==> src/rtl/instruction_sequencer.sv <==
// Fetch/decode/memory/execute sequencer with a return-address stack; 3 cycles per plain instruction, 4+W for memory ones.
// The memory phase holds address/data/we and waits for mem_ack; HALT and ERROR freeze the core until reset.
module instruction_sequencer #(
  parameter int INST_ADDR_WIDTH = 8,
  parameter int INST_DATA_WIDTH = 8,
  parameter int MEM_ADDR_WIDTH  = 8,
  parameter int MEM_DATA_WIDTH  = 8,
  parameter int STACK_DEPTH     = 4
) (
  input  logic                             clk,
  input  logic                             arst,
  output logic [INST_ADDR_WIDTH-1:0]       inst_addr,
  input  logic [INST_DATA_WIDTH-1:0]       inst_data,
  output logic [MEM_ADDR_WIDTH-1:0]        mem_addr,
  output logic [MEM_DATA_WIDTH-1:0]        mem_data_o,
  input  logic [MEM_DATA_WIDTH-1:0]        mem_data_i,
  output logic                             mem_req,
  output logic                             mem_we,
  input  logic                             mem_ack,
  output logic                             exec,
  input  logic [3:0]                       flags,
  input  logic [MEM_DATA_WIDTH-1:0]        ar,
  output logic [INST_DATA_WIDTH-1:0]       ir,
  output logic [INST_DATA_WIDTH-1:0]       ibr,
  output logic [MEM_DATA_WIDTH-1:0]        mbr,
  output logic [$clog2(STACK_DEPTH+1)-1:0] sp,
  output logic                             halted,
  output logic                             error
);

  localparam int SPW  = $clog2(STACK_DEPTH + 1);
  localparam int IDXW = $clog2(STACK_DEPTH);
  localparam int W_I  = (INST_ADDR_WIDTH > INST_DATA_WIDTH) ? INST_ADDR_WIDTH : INST_DATA_WIDTH;
  localparam int W_M  = (MEM_ADDR_WIDTH > MEM_DATA_WIDTH) ? MEM_ADDR_WIDTH : MEM_DATA_WIDTH;
  localparam int XW   = (W_I > W_M) ? W_I : W_M;

  localparam logic [7:0] OP_LOAD_X  = 8'h01;
  localparam logic [7:0] OP_STORE_X = 8'h02;
  localparam logic [7:0] OP_STORE_I = 8'h03;
  localparam logic [7:0] OP_JMP     = 8'h20;
  localparam logic [7:0] OP_JZ      = 8'h21;
  localparam logic [7:0] OP_JC      = 8'h22;
  localparam logic [7:0] OP_JN      = 8'h23;
  localparam logic [7:0] OP_JV      = 8'h24;
  localparam logic [7:0] OP_CALL    = 8'hF0;
  localparam logic [7:0] OP_RET     = 8'hF1;
  localparam logic [7:0] OP_HALT    = 8'hFF;

  localparam int FLAG_ZERO  = 0;
  localparam int FLAG_CARRY = 1;
  localparam int FLAG_NEG   = 2;
  localparam int FLAG_OV    = 3;

  typedef enum logic [2:0] {
    ST_FETCH   = 3'd0,
    ST_DECODE  = 3'd1,
    ST_MEM     = 3'd2,
    ST_EXECUTE = 3'd3,
    ST_HALT    = 3'd4,
    ST_ERROR   = 3'd5
  } state_t;

  state_t                     state_q, state_d;
  logic [INST_ADDR_WIDTH-1:0] pc_q, pc_d;
  logic [INST_DATA_WIDTH-1:0] ir_q, ir_d;
  logic [INST_DATA_WIDTH-1:0] ibr_q, ibr_d;
  logic [MEM_DATA_WIDTH-1:0]  mbr_q, mbr_d;
  logic [MEM_ADDR_WIDTH-1:0]  mar_q, mar_d;
  logic [MEM_DATA_WIDTH-1:0]  wdat_q, wdat_d;
  logic                       we_q, we_d;
  logic [SPW-1:0]             sp_q, sp_d;
  logic [INST_ADDR_WIDTH-1:0] stack_q [STACK_DEPTH];
  logic [INST_ADDR_WIDTH-1:0] stack_d [STACK_DEPTH];

  logic [7:0]                 op;
  logic                       is_mem_op;
  logic                       flag_hit;
  logic                       fault;
  logic [XW-1:0]              imm_x, ibr_x, ar_x;
  logic [INST_ADDR_WIDTH-1:0] pc_inc, jump_tgt;
  logic [SPW-1:0]             sp_dec;
  logic [IDXW-1:0]            push_idx, pop_idx;

  assign op        = 8'(ir_q);
  assign is_mem_op = (op == OP_LOAD_X) || (op == OP_STORE_X) || (op == OP_STORE_I) ||
                     (op[7:2] == 6'b010000) || (op[7:2] == 6'b100000);
  // Immediates are zero-extended or truncated into whichever width they feed.
  assign imm_x     = XW'(inst_data);
  assign ibr_x     = XW'(ibr_q);
  assign ar_x      = XW'(ar);
  assign pc_inc    = pc_q + INST_ADDR_WIDTH'(1);
  assign jump_tgt  = pc_q + ibr_x[INST_ADDR_WIDTH-1:0];
  assign sp_dec    = sp_q - SPW'(1);
  assign push_idx  = sp_q[IDXW-1:0];
  assign pop_idx   = sp_dec[IDXW-1:0];

  always_comb begin
    flag_hit = 1'b0;
    case (op)
      OP_JZ:   flag_hit = flags[FLAG_ZERO];
      OP_JC:   flag_hit = flags[FLAG_CARRY];
      OP_JN:   flag_hit = flags[FLAG_NEG];
      OP_JV:   flag_hit = flags[FLAG_OV];
      default: flag_hit = 1'b0;
    endcase
  end

  always_comb begin
    state_d = state_q;
    pc_d    = pc_q;
    ir_d    = ir_q;
    ibr_d   = ibr_q;
    mbr_d   = mbr_q;
    mar_d   = mar_q;
    wdat_d  = wdat_q;
    we_d    = we_q;
    sp_d    = sp_q;
    stack_d = stack_q;
    fault   = 1'b0;
    case (state_q)
      ST_FETCH: begin
        ir_d    = inst_data;
        pc_d    = pc_inc;
        state_d = ST_DECODE;
      end
      ST_DECODE: begin
        ibr_d = inst_data;
        pc_d  = pc_inc;
        if (is_mem_op) begin
          // The immediate is still on inst_data here, so address/data are set up from it directly.
          state_d = ST_MEM;
          we_d    = (op == OP_STORE_X) || (op == OP_STORE_I);
          mar_d   = (op == OP_STORE_I) ? ar_x[MEM_ADDR_WIDTH-1:0] : imm_x[MEM_ADDR_WIDTH-1:0];
          if (op == OP_STORE_X) wdat_d = ar;
          if (op == OP_STORE_I) wdat_d = imm_x[MEM_DATA_WIDTH-1:0];
        end else if (op == OP_HALT) begin
          state_d = ST_HALT;
        end else begin
          state_d = ST_EXECUTE;
        end
      end
      ST_MEM: begin
        if (mem_ack) begin
          if (!we_q) mbr_d = mem_data_i;
          we_d    = 1'b0;
          state_d = ST_EXECUTE;
        end
      end
      ST_EXECUTE: begin
        state_d = ST_FETCH;
        case (op)
          OP_JMP: pc_d = jump_tgt;
          OP_JZ, OP_JC, OP_JN, OP_JV: if (flag_hit) pc_d = jump_tgt;
          OP_CALL: begin
            if (sp_q == SPW'(STACK_DEPTH)) begin
              fault   = 1'b1;
              state_d = ST_ERROR;
            end else begin
              stack_d[push_idx] = pc_q;
              pc_d = jump_tgt;
              sp_d = sp_q + SPW'(1);
            end
          end
          OP_RET: begin
            if (sp_q == '0) begin
              fault   = 1'b1;
              state_d = ST_ERROR;
            end else begin
              pc_d = stack_q[pop_idx];
              sp_d = sp_dec;
            end
          end
          default: ;
        endcase
      end
      ST_HALT, ST_ERROR: ;
      default: state_d = ST_ERROR;
    endcase
  end

  always_ff @(posedge clk) begin
    if (arst) begin
      state_q <= ST_FETCH;
      pc_q    <= '0;
      ir_q    <= '0;
      ibr_q   <= '0;
      mbr_q   <= '0;
      mar_q   <= '0;
      wdat_q  <= '0;
      we_q    <= 1'b0;
      sp_q    <= '0;
    end else begin
      state_q <= state_d;
      pc_q    <= pc_d;
      ir_q    <= ir_d;
      ibr_q   <= ibr_d;
      mbr_q   <= mbr_d;
      mar_q   <= mar_d;
      wdat_q  <= wdat_d;
      we_q    <= we_d;
      sp_q    <= sp_d;
    end
  end

  // Stack storage carries no reset; occupancy alone decides which entries are live.
  always_ff @(posedge clk) begin
    if (!arst) stack_q <= stack_d;
  end

  assign inst_addr  = pc_q;
  assign mem_addr   = mar_q;
  assign mem_data_o = wdat_q;
  assign mem_we     = we_q;
  assign mem_req    = (state_q == ST_MEM);
  assign exec       = (state_q == ST_EXECUTE) && !fault;
  assign ir         = ir_q;
  assign ibr        = ibr_q;
  assign mbr        = mbr_q;
  assign sp         = sp_q;
  assign halted     = (state_q == ST_HALT);
  assign error      = (state_q == ST_ERROR);

endmodule

==> config.mk <==
export PLATFORM = ihp-sg13g2
export DESIGN_NAME = instruction_sequencer
export DESIGN_NICKNAME = d
export VERILOG_FILES = /design/src/rtl/instruction_sequencer.sv
export SDC_FILE = /design/constraint.sdc
export NUM_CORES = 1
export LEC_CHECK = 0
export ABC_AREA = 1
export ABC_CLOCK_PERIOD_IN_PS = 1450
export BUFFER_PORTS_ARGS = -buffer_cell sg13g2_buf_2
export CELL_PAD_IN_SITES_DETAIL_PLACEMENT = 1
export CELL_PAD_IN_SITES_GLOBAL_PLACEMENT = 1
export CORE_ASPECT_RATIO = 0.75
export CORE_MARGIN = 20
export CORE_UTILIZATION = 40
export CTS_CLUSTER_SIZE = 8
export DETAILED_ROUTE_END_ITERATION = 7
export GPL_TIMING_DRIVEN = 0
export PLACE_DENSITY = 0.81
export RECOVER_POWER = 100
export REMOVE_ABC_BUFFERS = 1
export SLEW_MARGIN = 20
export SYNTH_ARGS = -nofsm -noshare
export SYNTH_HDL_FRONTEND = slang
export SYNTH_SLANG_ARGS = --single-unit
==> constraint.sdc <==
create_clock -name clk -period 1.45 [get_ports clk]
set_clock_uncertainty 0.15 [all_clocks]
set_input_delay 0.29 -clock clk [delete_from_list [all_inputs] [get_ports clk]]
set_output_delay 0.29 -clock clk [all_outputs]
set_load 0.05 [all_outputs]
==> impl_results.md, run 1 <==
* Launching point of the worst reg2reg path: ir[4]
* Leakage at 479 nW
* YS warnings at 1
* RSZ-0062 raised after global routing: true
* Worst hold-check path type: in2reg
* DP HPWL at 16.5 mm
* Ys flop type: dfrbpq_1
* Avg Inst Size Synth at 14.8 sq um
* Synth cell types at 27
* Required time worst endpoint at 1.01 ns
* Htree depth at 4
* TritonCTS clock tree: done
* Number of cell rows at 31
* Largest net degree at the start of global routing at 17
* Total track usage at 0.0901
* Tapcells at 0
* Status: complete, but fails checks
* Via/cell ratio at 5.56
* CTS sink cnt at 87
* Worst skew pair latency at 0.30 ns
* Critical path peak fanout at 3
* Placed inst area at 0.00961 sq mm
* ANT nets after route at 0
* DR WL Metal3 at 10.0 mm
* DRT iter0 DRCs at 202
* Final min period at 1.74 ns
* Fmax at 575 MHz
* Share of cells above drive strength 1 at 0.182
* R2R setup slack at -0.25 ns
* Initial antenna violation count at 0
* P&R area growth vs syn at 39.3%
* Final #Nets at 833
* Commonest non-fill, non-tap cell in the layout: o21ai_1
* CP startpoint: ir[4]
* Register area at 0.00428 sq mm
* Clock root buffer: buf_8
* WL/cell at 28.0 microns
* Vias in the first global route at 4779
* Starting density of the core at 0.422
* Slew @ Worst Pin at 0.248 ns
* Area of the multi-input gates at 0.00345 sq mm
* Util after Layout at 0.588
* Max Cap Viol at 0
* Pins Over Slew Limit at 0
* Placer Congestion at 0.512
* Reg-to-Reg End: inst_addr[7]
* FILL cells at 1339
* Yosys top cell area share at 0.525
* Violated checks: max-fanout violations, negative setup slack
* Post-synthesis compound-gate area fraction at 0.215
* Die X at 204 microns
* Num CTS Buffers at 17
* Total Wirelength at 22.6 mm
* Final setup violation count at 67
* Sequential cell area fraction in the yosys report at 0.525
* Simple-Gate Fraction of Synth Area at 0.173
* Synth area leader: dfrbpq_1
* Critical Path End: exec
* Port bufs at 86
* CP Capture Type: output pin
* PwrDens at 630 mW/mm^2
* Fin crit share at 1.20
* Die ar. at 0.0334 sq mm
* R2r worst-path depth at 15
* Critical Path Source Type: register
* First-pass GRT wire length at 34.0 mm
* Largest family of logic cells by synthesized area: compound AO/OA/AOI/OAI gates
* Post-layout instance area at 0.0113 sq mm
* CP arrival at 1.30 ns
* Post-synthesis xor/xnor area fraction at 0.0215
* # DRC at 0
* Diode count at 0
* Max-fanout violation count at 1
* Relative slew slack at 0.901
* Detailed-router iteration count before antenna repair at 4
* Synthesized area at 0.00812 sq mm
* Metal2 WL at 12.1 mm
* Crit Path Class: reg2out
* Post-synthesis cell count at 547
* Die height at 163 microns
* Max IR drop VDD at 13.7 mV
* IO Pins at 87
* Worst-path clk slew at 0.03 ns
* Hold Fails Final Rpt at 0
* Max Root-Sink Buffers at 2
* Setup ws final at -0.290 ns
* #FFs+latches synth at 87
* Metal4 WL post-DR at 506 microns
* Top cells by area, synth: dfrbpq_1 (53%), o21ai_1 (11%), nand2_1 (9.2%)
* Grt ovf at 0
* Core area at 0.0192 sq mm
* Detailed-route via count at 4497
* Multiplexer area fraction after synthesis at 0
* Setup_tns at -7.84 ns
* Most frequent cells in the layout: o21ai_1 (100), buf_1 (96), nand2_1 (87), tiehi (87), dfrbpq_1 (75)
==> repair_timing <==
item,CTS,global route
hold buffers,4,1
pin swaps,18,15
endpoints found under the hold margin,4,1
setup endpoints to repair,80,78
setup buffers,36,15
gates resized for setup,92,45
==> final cells by class <==
| type | count | area share |
|---|---|---|
| repair buffers | 174 | 0.158 |
| flip-flops and latches | 87 | 0.379 |
| clock inverters | 9 | 0.00433 |
| clock buffers | 17 | 0.0663 |
| inverters | 60 | 0.0319 |
| tie cells | 87 | 0.0558 |
| multi-input cells | 375 | 0.305 |
==> worst max-delay path, stage by stage, from the launching register on <==
cell and delay, ns:
dfrbpq_2 0.20, inv_2 0.04, nor3_2 0.15, inv_2 0.06
buf_1 0.07, nor4_2 0.13, nand2_1 0.09, o21ai_1 0.07
nor2_2 0.09, buf_8 0.10
==> cells in the mapped netlist (all sizes together), types with 5 or more instances <==
master / count
nand3: 8
xnor2: 5
dfrbpq: 87
nor3: 14
xor2: 7
nand2: 104
a22oi: 11
a21oi: 74
nand2b: 7
and2: 5
inv: 60
buf: 24
nand4: 7
o21ai: 100
nor2: 26
==> report_power, final <==
| group | total (mW) | switching, mW | internal [mW] |
|---|---|---|---|
| Clock | 2.46 | 0.790 | 1.67 |
| Sequential | 3.59 | 0.119 | 3.47 |
| Combinational | 1.07 | 0.758 | 0.317 |
| Total | 7.12 | 1.67 | 5.45 |
==> registers in the layout (all words and copies together), names as in the netlist <==
register / cells
ibr: 8
state_q: 3
mbr: 8
inst_addr: 8
mem_data_o: 8
ir: 8
stack_q: 32
mem_we: 1
sp: 3
mem_addr: 8
==> how the worst min path moves through the flow <==
stage	from	endpoint	slack, ns	depth (start not counted)
floorplan	stack_q[10]	stack_q[10]	0.12	2
global placement	stack_q[11]	stack_q[11]	0.13	2
detailed placement	stack_q[24]	stack_q[24]	0.14	2
finish	mem_data_i[1]	mbr[1]	0.02	3
global route	ar[6]	mem_addr[6]	0.01	3
CTS	mem_data_i[6]	mbr[6]	0.0006	3
==> metrics by stage <==
step | hold slack [ns] | total power [mW] | instances | setup WS [ns]
floorplan | 0.118 | 4.22 | 609 | -0.674
global placement | 0.128 | 4.52 | 695 | -0.858
detailed placement | 0.136 | 4.57 | 734 | -0.767
CTS | 0.000650 | 7.11 | 794 | -0.309
global route | 0.0136 | 7.35 | 809 | -0.402
finish | 0.0158 | 7.12 | 809 | -0.290
==> kinds of logic (layout without fill, tap and decap cells) <==
kind of cell | Yosys count | in the layout
buf+inv | 84 | 260
other cells | 1 | 87
compound gates | 188 | 188
flops | 87 | 87
simple gates | 175 | 175
xor+xnor | 12 | 12
==> metal layers <==
layer   vias up  global-route usage  part of all wire
Metal1     2338                   -                 -
Metal2     2085               0.224              0.54
Metal3       74               0.146              0.44
Metal4        0                   0             0.022
Metal5        -                   0                 0
Power figures use the tool's default switching activity.
==> run 2: changes to the inputs <==
--- a/config.mk
+++ b/config.mk
@@ -5,20 +5,18 @@
 export SDC_FILE = /design/constraint.sdc
 export NUM_CORES = 1
 export LEC_CHECK = 0
-export ABC_AREA = 1
 export ABC_CLOCK_PERIOD_IN_PS = 1450
 export BUFFER_PORTS_ARGS = -buffer_cell sg13g2_buf_2
 export CELL_PAD_IN_SITES_DETAIL_PLACEMENT = 1
 export CELL_PAD_IN_SITES_GLOBAL_PLACEMENT = 1
 export CORE_ASPECT_RATIO = 0.75
 export CORE_MARGIN = 20
-export CORE_UTILIZATION = 40
+export CORE_UTILIZATION = 41
 export CTS_CLUSTER_SIZE = 8
 export DETAILED_ROUTE_END_ITERATION = 7
 export GPL_TIMING_DRIVEN = 0
-export PLACE_DENSITY = 0.81
+export PLACE_DENSITY = 0.8
 export RECOVER_POWER = 100
-export REMOVE_ABC_BUFFERS = 1
 export SLEW_MARGIN = 20
 export SYNTH_ARGS = -nofsm -noshare
 export SYNTH_HDL_FRONTEND = slang
==> run 2 against run 1 <==
  * The run still ends with max-fanout violations, negative setup slack unresolved
  * Non-clock buffer count up 47
  * Combinational power up 12%
  * Count of clock-buffer cells in the layout up 6
  * Sequential share of layout area down 3.5 points
  * Fmax up 6.5%
==> impl_results.md, run 2 <==
* Diode count at 0 (unchanged)
* Placed inst area at 0.0106 sq mm (was 0.00961 sq mm)
* Total track usage at 0.0940 (was 0.0901)
* Synth cell types at 36 (was 27)
* Worst hold-check path type: in2reg (unchanged)
* Via/cell ratio at 5.86 (was 5.56)
* TritonCTS clock tree: done (unchanged)
* Required time worst endpoint at 1.44 ns (was 1.01 ns)
* Simple-Gate Fraction of Synth Area at 0.210 (was 0.173)
* Register area at 0.00429 sq mm (was 0.00428 sq mm)
* Vias in the first global route at 4998 (was 4779)
* YS warnings at 1 (unchanged)
* Tapcells at 0 (unchanged)
* Multiplexer area fraction after synthesis at 0.116 (was 0)
* Cell repeated most along the worst path: buf_2 (was inv_2)
* Port bufs at 85 (was 86)
* RSZ-0062 raised after global routing: true (unchanged)
* Fin cells at 820 (was 809)
* Hold slack at 0.0164 ns (was 0.0158 ns)
* WL/cell at 31.8 microns (was 28.0 microns)
* Pwr Total at 7.21 mW (was 7.12 mW)
* DP HPWL at 18.4 mm (was 16.5 mm)
* Initial antenna violation count at 0 (unchanged)
* P&R area growth vs syn at 40.0% (was 39.3%)
* Placer Congestion at 0.506 (was 0.512)
* Max FFs per register at 32 (unchanged)
* Relative slew slack at 0.882 (was 0.901)
* Most frequent cells in the layout: buf_1 (135), tiehi (87), dfrbpq_1 (73) (was o21ai_1 (100), buf_1 (96), nand2_1 (87), tiehi (87), dfrbpq_1 (75))
* Ys flop type: dfrbpq_1 (unchanged)
* Launching point of the worst reg2reg path: ir[2] (was ir[4])
* # DRC at 0 (unchanged)
* Most frequent cell after synthesis: dfrbpq_1 (was nand2_1)
* Commonest non-fill, non-tap cell in the layout: buf_1 (was o21ai_1)
* Number of cell rows at 33 (was 31)
* Worst-path cell chain: buf_1, nor4_2, buf_2, nand4_1, buf_2, buf_8, buf_2, o21ai_1, nor2_1, nor3_1 (was inv_2, nor3_2, inv_2, buf_1, nor4_2, nand2_1, o21ai_1, nor2_2, buf_8)
* Total Wirelength at 26.1 mm (was 22.6 mm)
* Die X at 210 microns (was 204 microns)
* Slew @ Worst Pin at 0.295 ns (was 0.248 ns)
* Min-delay src: mem_data_i[3] (was mem_data_i[1])
* Status: complete, but fails checks (unchanged)
* Max-fanout violation count at 1 (unchanged)
* FILL cells at 1444 (was 1339)
* Die height at 168 microns (was 163 microns)
* Post-layout instance area at 0.0125 sq mm (was 0.0113 sq mm)
* Synth area leader: dfrbpq_1 (unchanged)
* Post-synthesis cell count at 530 (was 547)
* Final setup violation count at 65 (was 67)
* Post-synthesis xor/xnor area fraction at 0.0293 (was 0.0215)
* Top cells by area, synth: dfrbpq_1 (48%), mux2_1 (8.1%), nand2_1 (6.3%) (was dfrbpq_1 (53%), o21ai_1 (11%), nand2_1 (9.2%))
* Final #Nets at 838 (was 833)
* Leakage at 538 nW (was 479 nW)
* Critical path peak fanout at 7 (was 3)
* IO Pins at 87 (unchanged)
* Final min period at 1.63 ns (was 1.74 ns)
* Pins Over Slew Limit at 0 (unchanged)
* Clock root buffer: buf_8 (unchanged)
* #FFs+latches synth at 87 (unchanged)
* Largest Register: stack_q (unchanged)
* Crit Path Class: reg2reg (was reg2out)
* Share of cells above drive strength 1 at 0.206 (was 0.182)
* CP startpoint: ir[2] (was ir[4])
* Worst path buffer plus inverter count at 5 (was 4)
* Max Root-Sink Buffers at 2 (unchanged)
* Fmax at 612 MHz (was 575 MHz)
* Largest net degree at the start of global routing at 17 (unchanged)
* Setup ws final at -0.184 ns (was -0.290 ns)
* Largest family of logic cells by synthesized area: simple AND/OR/NAND/NOR gates (was compound AO/OA/AOI/OAI gates)
* Worst skew pair latency at 0.30 ns (about the same)
* Max Cap Viol at 0 (unchanged)
* Area of the multi-input gates at 0.00427 sq mm (was 0.00345 sq mm)
* ANT nets after route at 0 (unchanged)
* CP max stage cell: dfrbpq_2 (unchanged)
* Max IR drop VDD at 15.2 mV (was 13.7 mV)
* Cells after DPL at 730 (was 734)
* Starting density of the core at 0.421 (was 0.422)
* DRT iter0 DRCs at 273 (was 202)
* Most frequent cells after synthesis: dfrbpq_1 (87), nand2_1 (77), nor2_1 (57), a21oi_1 (50), mux2_1 (40) (was nand2_1 (103), o21ai_1 (100), dfrbpq_1 (87), a21oi_1 (74), inv_1 (58))
* PwrDens at 578 mW/mm^2 (was 630 mW/mm^2)
* Critical Path Source Type: register (unchanged)
* Die ar. at 0.0353 sq mm (was 0.0334 sq mm)
* CP Capture Type: register (was output pin)
* Grt ovf at 0 (unchanged)
* Detailed-router iteration count before antenna repair at 4 (unchanged)
* Fin crit share at 1.13 (was 1.20)
* Num CTS Buffers at 17 (unchanged)
* Top delay family on crit path: buffers and inverters (was simple AND/OR/NAND/NOR gates)
* Avg Inst Size Synth at 16.8 sq um (was 14.8 sq um)
* Post-synthesis compound-gate area fraction at 0.105 (was 0.215)
* Sequential cell area fraction in the yosys report at 0.478 (was 0.525)
* Htree depth at 4 (unchanged)
* CP arrival at 1.63 ns (was 1.30 ns)
* Core area at 0.0212 sq mm (was 0.0192 sq mm)
* Yosys top cell area share at 0.478 (was 0.525)
* Violated checks: max-fanout violations, negative setup slack (unchanged)
* Synthesized area at 0.00892 sq mm (was 0.00812 sq mm)
* First-pass GRT wire length at 37.5 mm (was 34.0 mm)
* Worst-path clk slew at 0.03 ns (about the same)
* CTS sink cnt at 87 (unchanged)
* Detailed-route via count at 4808 (was 4497)
* Hold Fails Final Rpt at 0 (unchanged)
* R2R setup slack at -0.18 ns (was -0.25 ns)
* Slowest stage delay, CP at 0.22 ns (was 0.20 ns)
[run 2: cell count changes after synthesis, moves of 24 or more]
| cell | change |
|---|---|
| a21oi_1 | -24 |
| inv_1 | -47 |
| mux2_1 | +40 |
| nand2_1 | -26 |
| nor2_1 | +34 |
| o21ai_1 | -74 |
[run 2: worst paths after layout]
check                end  cells past startpoint
max          mem_addr[5]                     10
min               mbr[3]                      3
max reg2reg  mem_addr[5]                     10
min reg2reg       mbr[6]                      2
[run 2: layer usage]
layer	vias up	routed length (microns)	global-route usage
Metal3	157	11100	0.155
Metal2	2262	13700	0.230
Metal1	2381	-	-
Metal5	-	109	0
Metal4	8	1130	0.000379
[run 2: area by class of cell]
type                            instances  share of cell area
Buffer                                 42              0.0411
Clock buffer                           23              0.0635
Clock inverter                          9             0.00392
Inverter                               12             0.00581
Multi-Input combinational cell        381               0.342
Sequential cell                        87               0.343
Tie cell                               87              0.0506
Timing Repair Buffer                  179               0.150
[run 2: through the flow]
stage	setup TNS [ns]	setup WS, ns	utilization
5_1_grt	-13.30	-0.307	0.589
6_report	-5.84	-0.184	0.589
3_3_place_gp	-2.91	-0.199	0.488
4_1_cts	-1.36	-0.0733	0.570
2_1_floorplan	0	0.00702	-
3_5_place_dp	-13.24	-0.410	0.498
[run 2: where the power goes]
group / total, mW / internal, mW / switching (mW)
clock network: 2.52 / 1.72 / 0.806
logic: 1.20 / 0.450 / 0.751
registers: 3.49 / 3.42 / 0.0754
[run 2: tightest hold or removal path, stage by stage]
cell and delay (ns):
buf_2 0.06, nand2_1 0.03, a21oi_1 0.05
[run 2: logic make-up (layout without fill, tap and decap cells)]
logic type	Yosys count	count (layout)
XOR/XNOR	18	18
flip-flops	87	87
AO/OA/AOI/OAI	94	94
buffers and inverters	61	265
other	1	87
AND/OR/NAND/NOR	221	221
multiplexers	48	48
[run 2: what timing repair did]
| action | in CTS | in global routing |
|---|---|---|
| pin swaps | 30 | 28 |
| endpoints found under the hold margin | 1 | 0 |
| gates resized for setup | 74 | 58 |
| setup buffers | 40 | 30 |
| endpoints found under the setup margin | 77 | 74 |
| hold buffers | 1 | 0 |
| cloned | 0 | 0 |
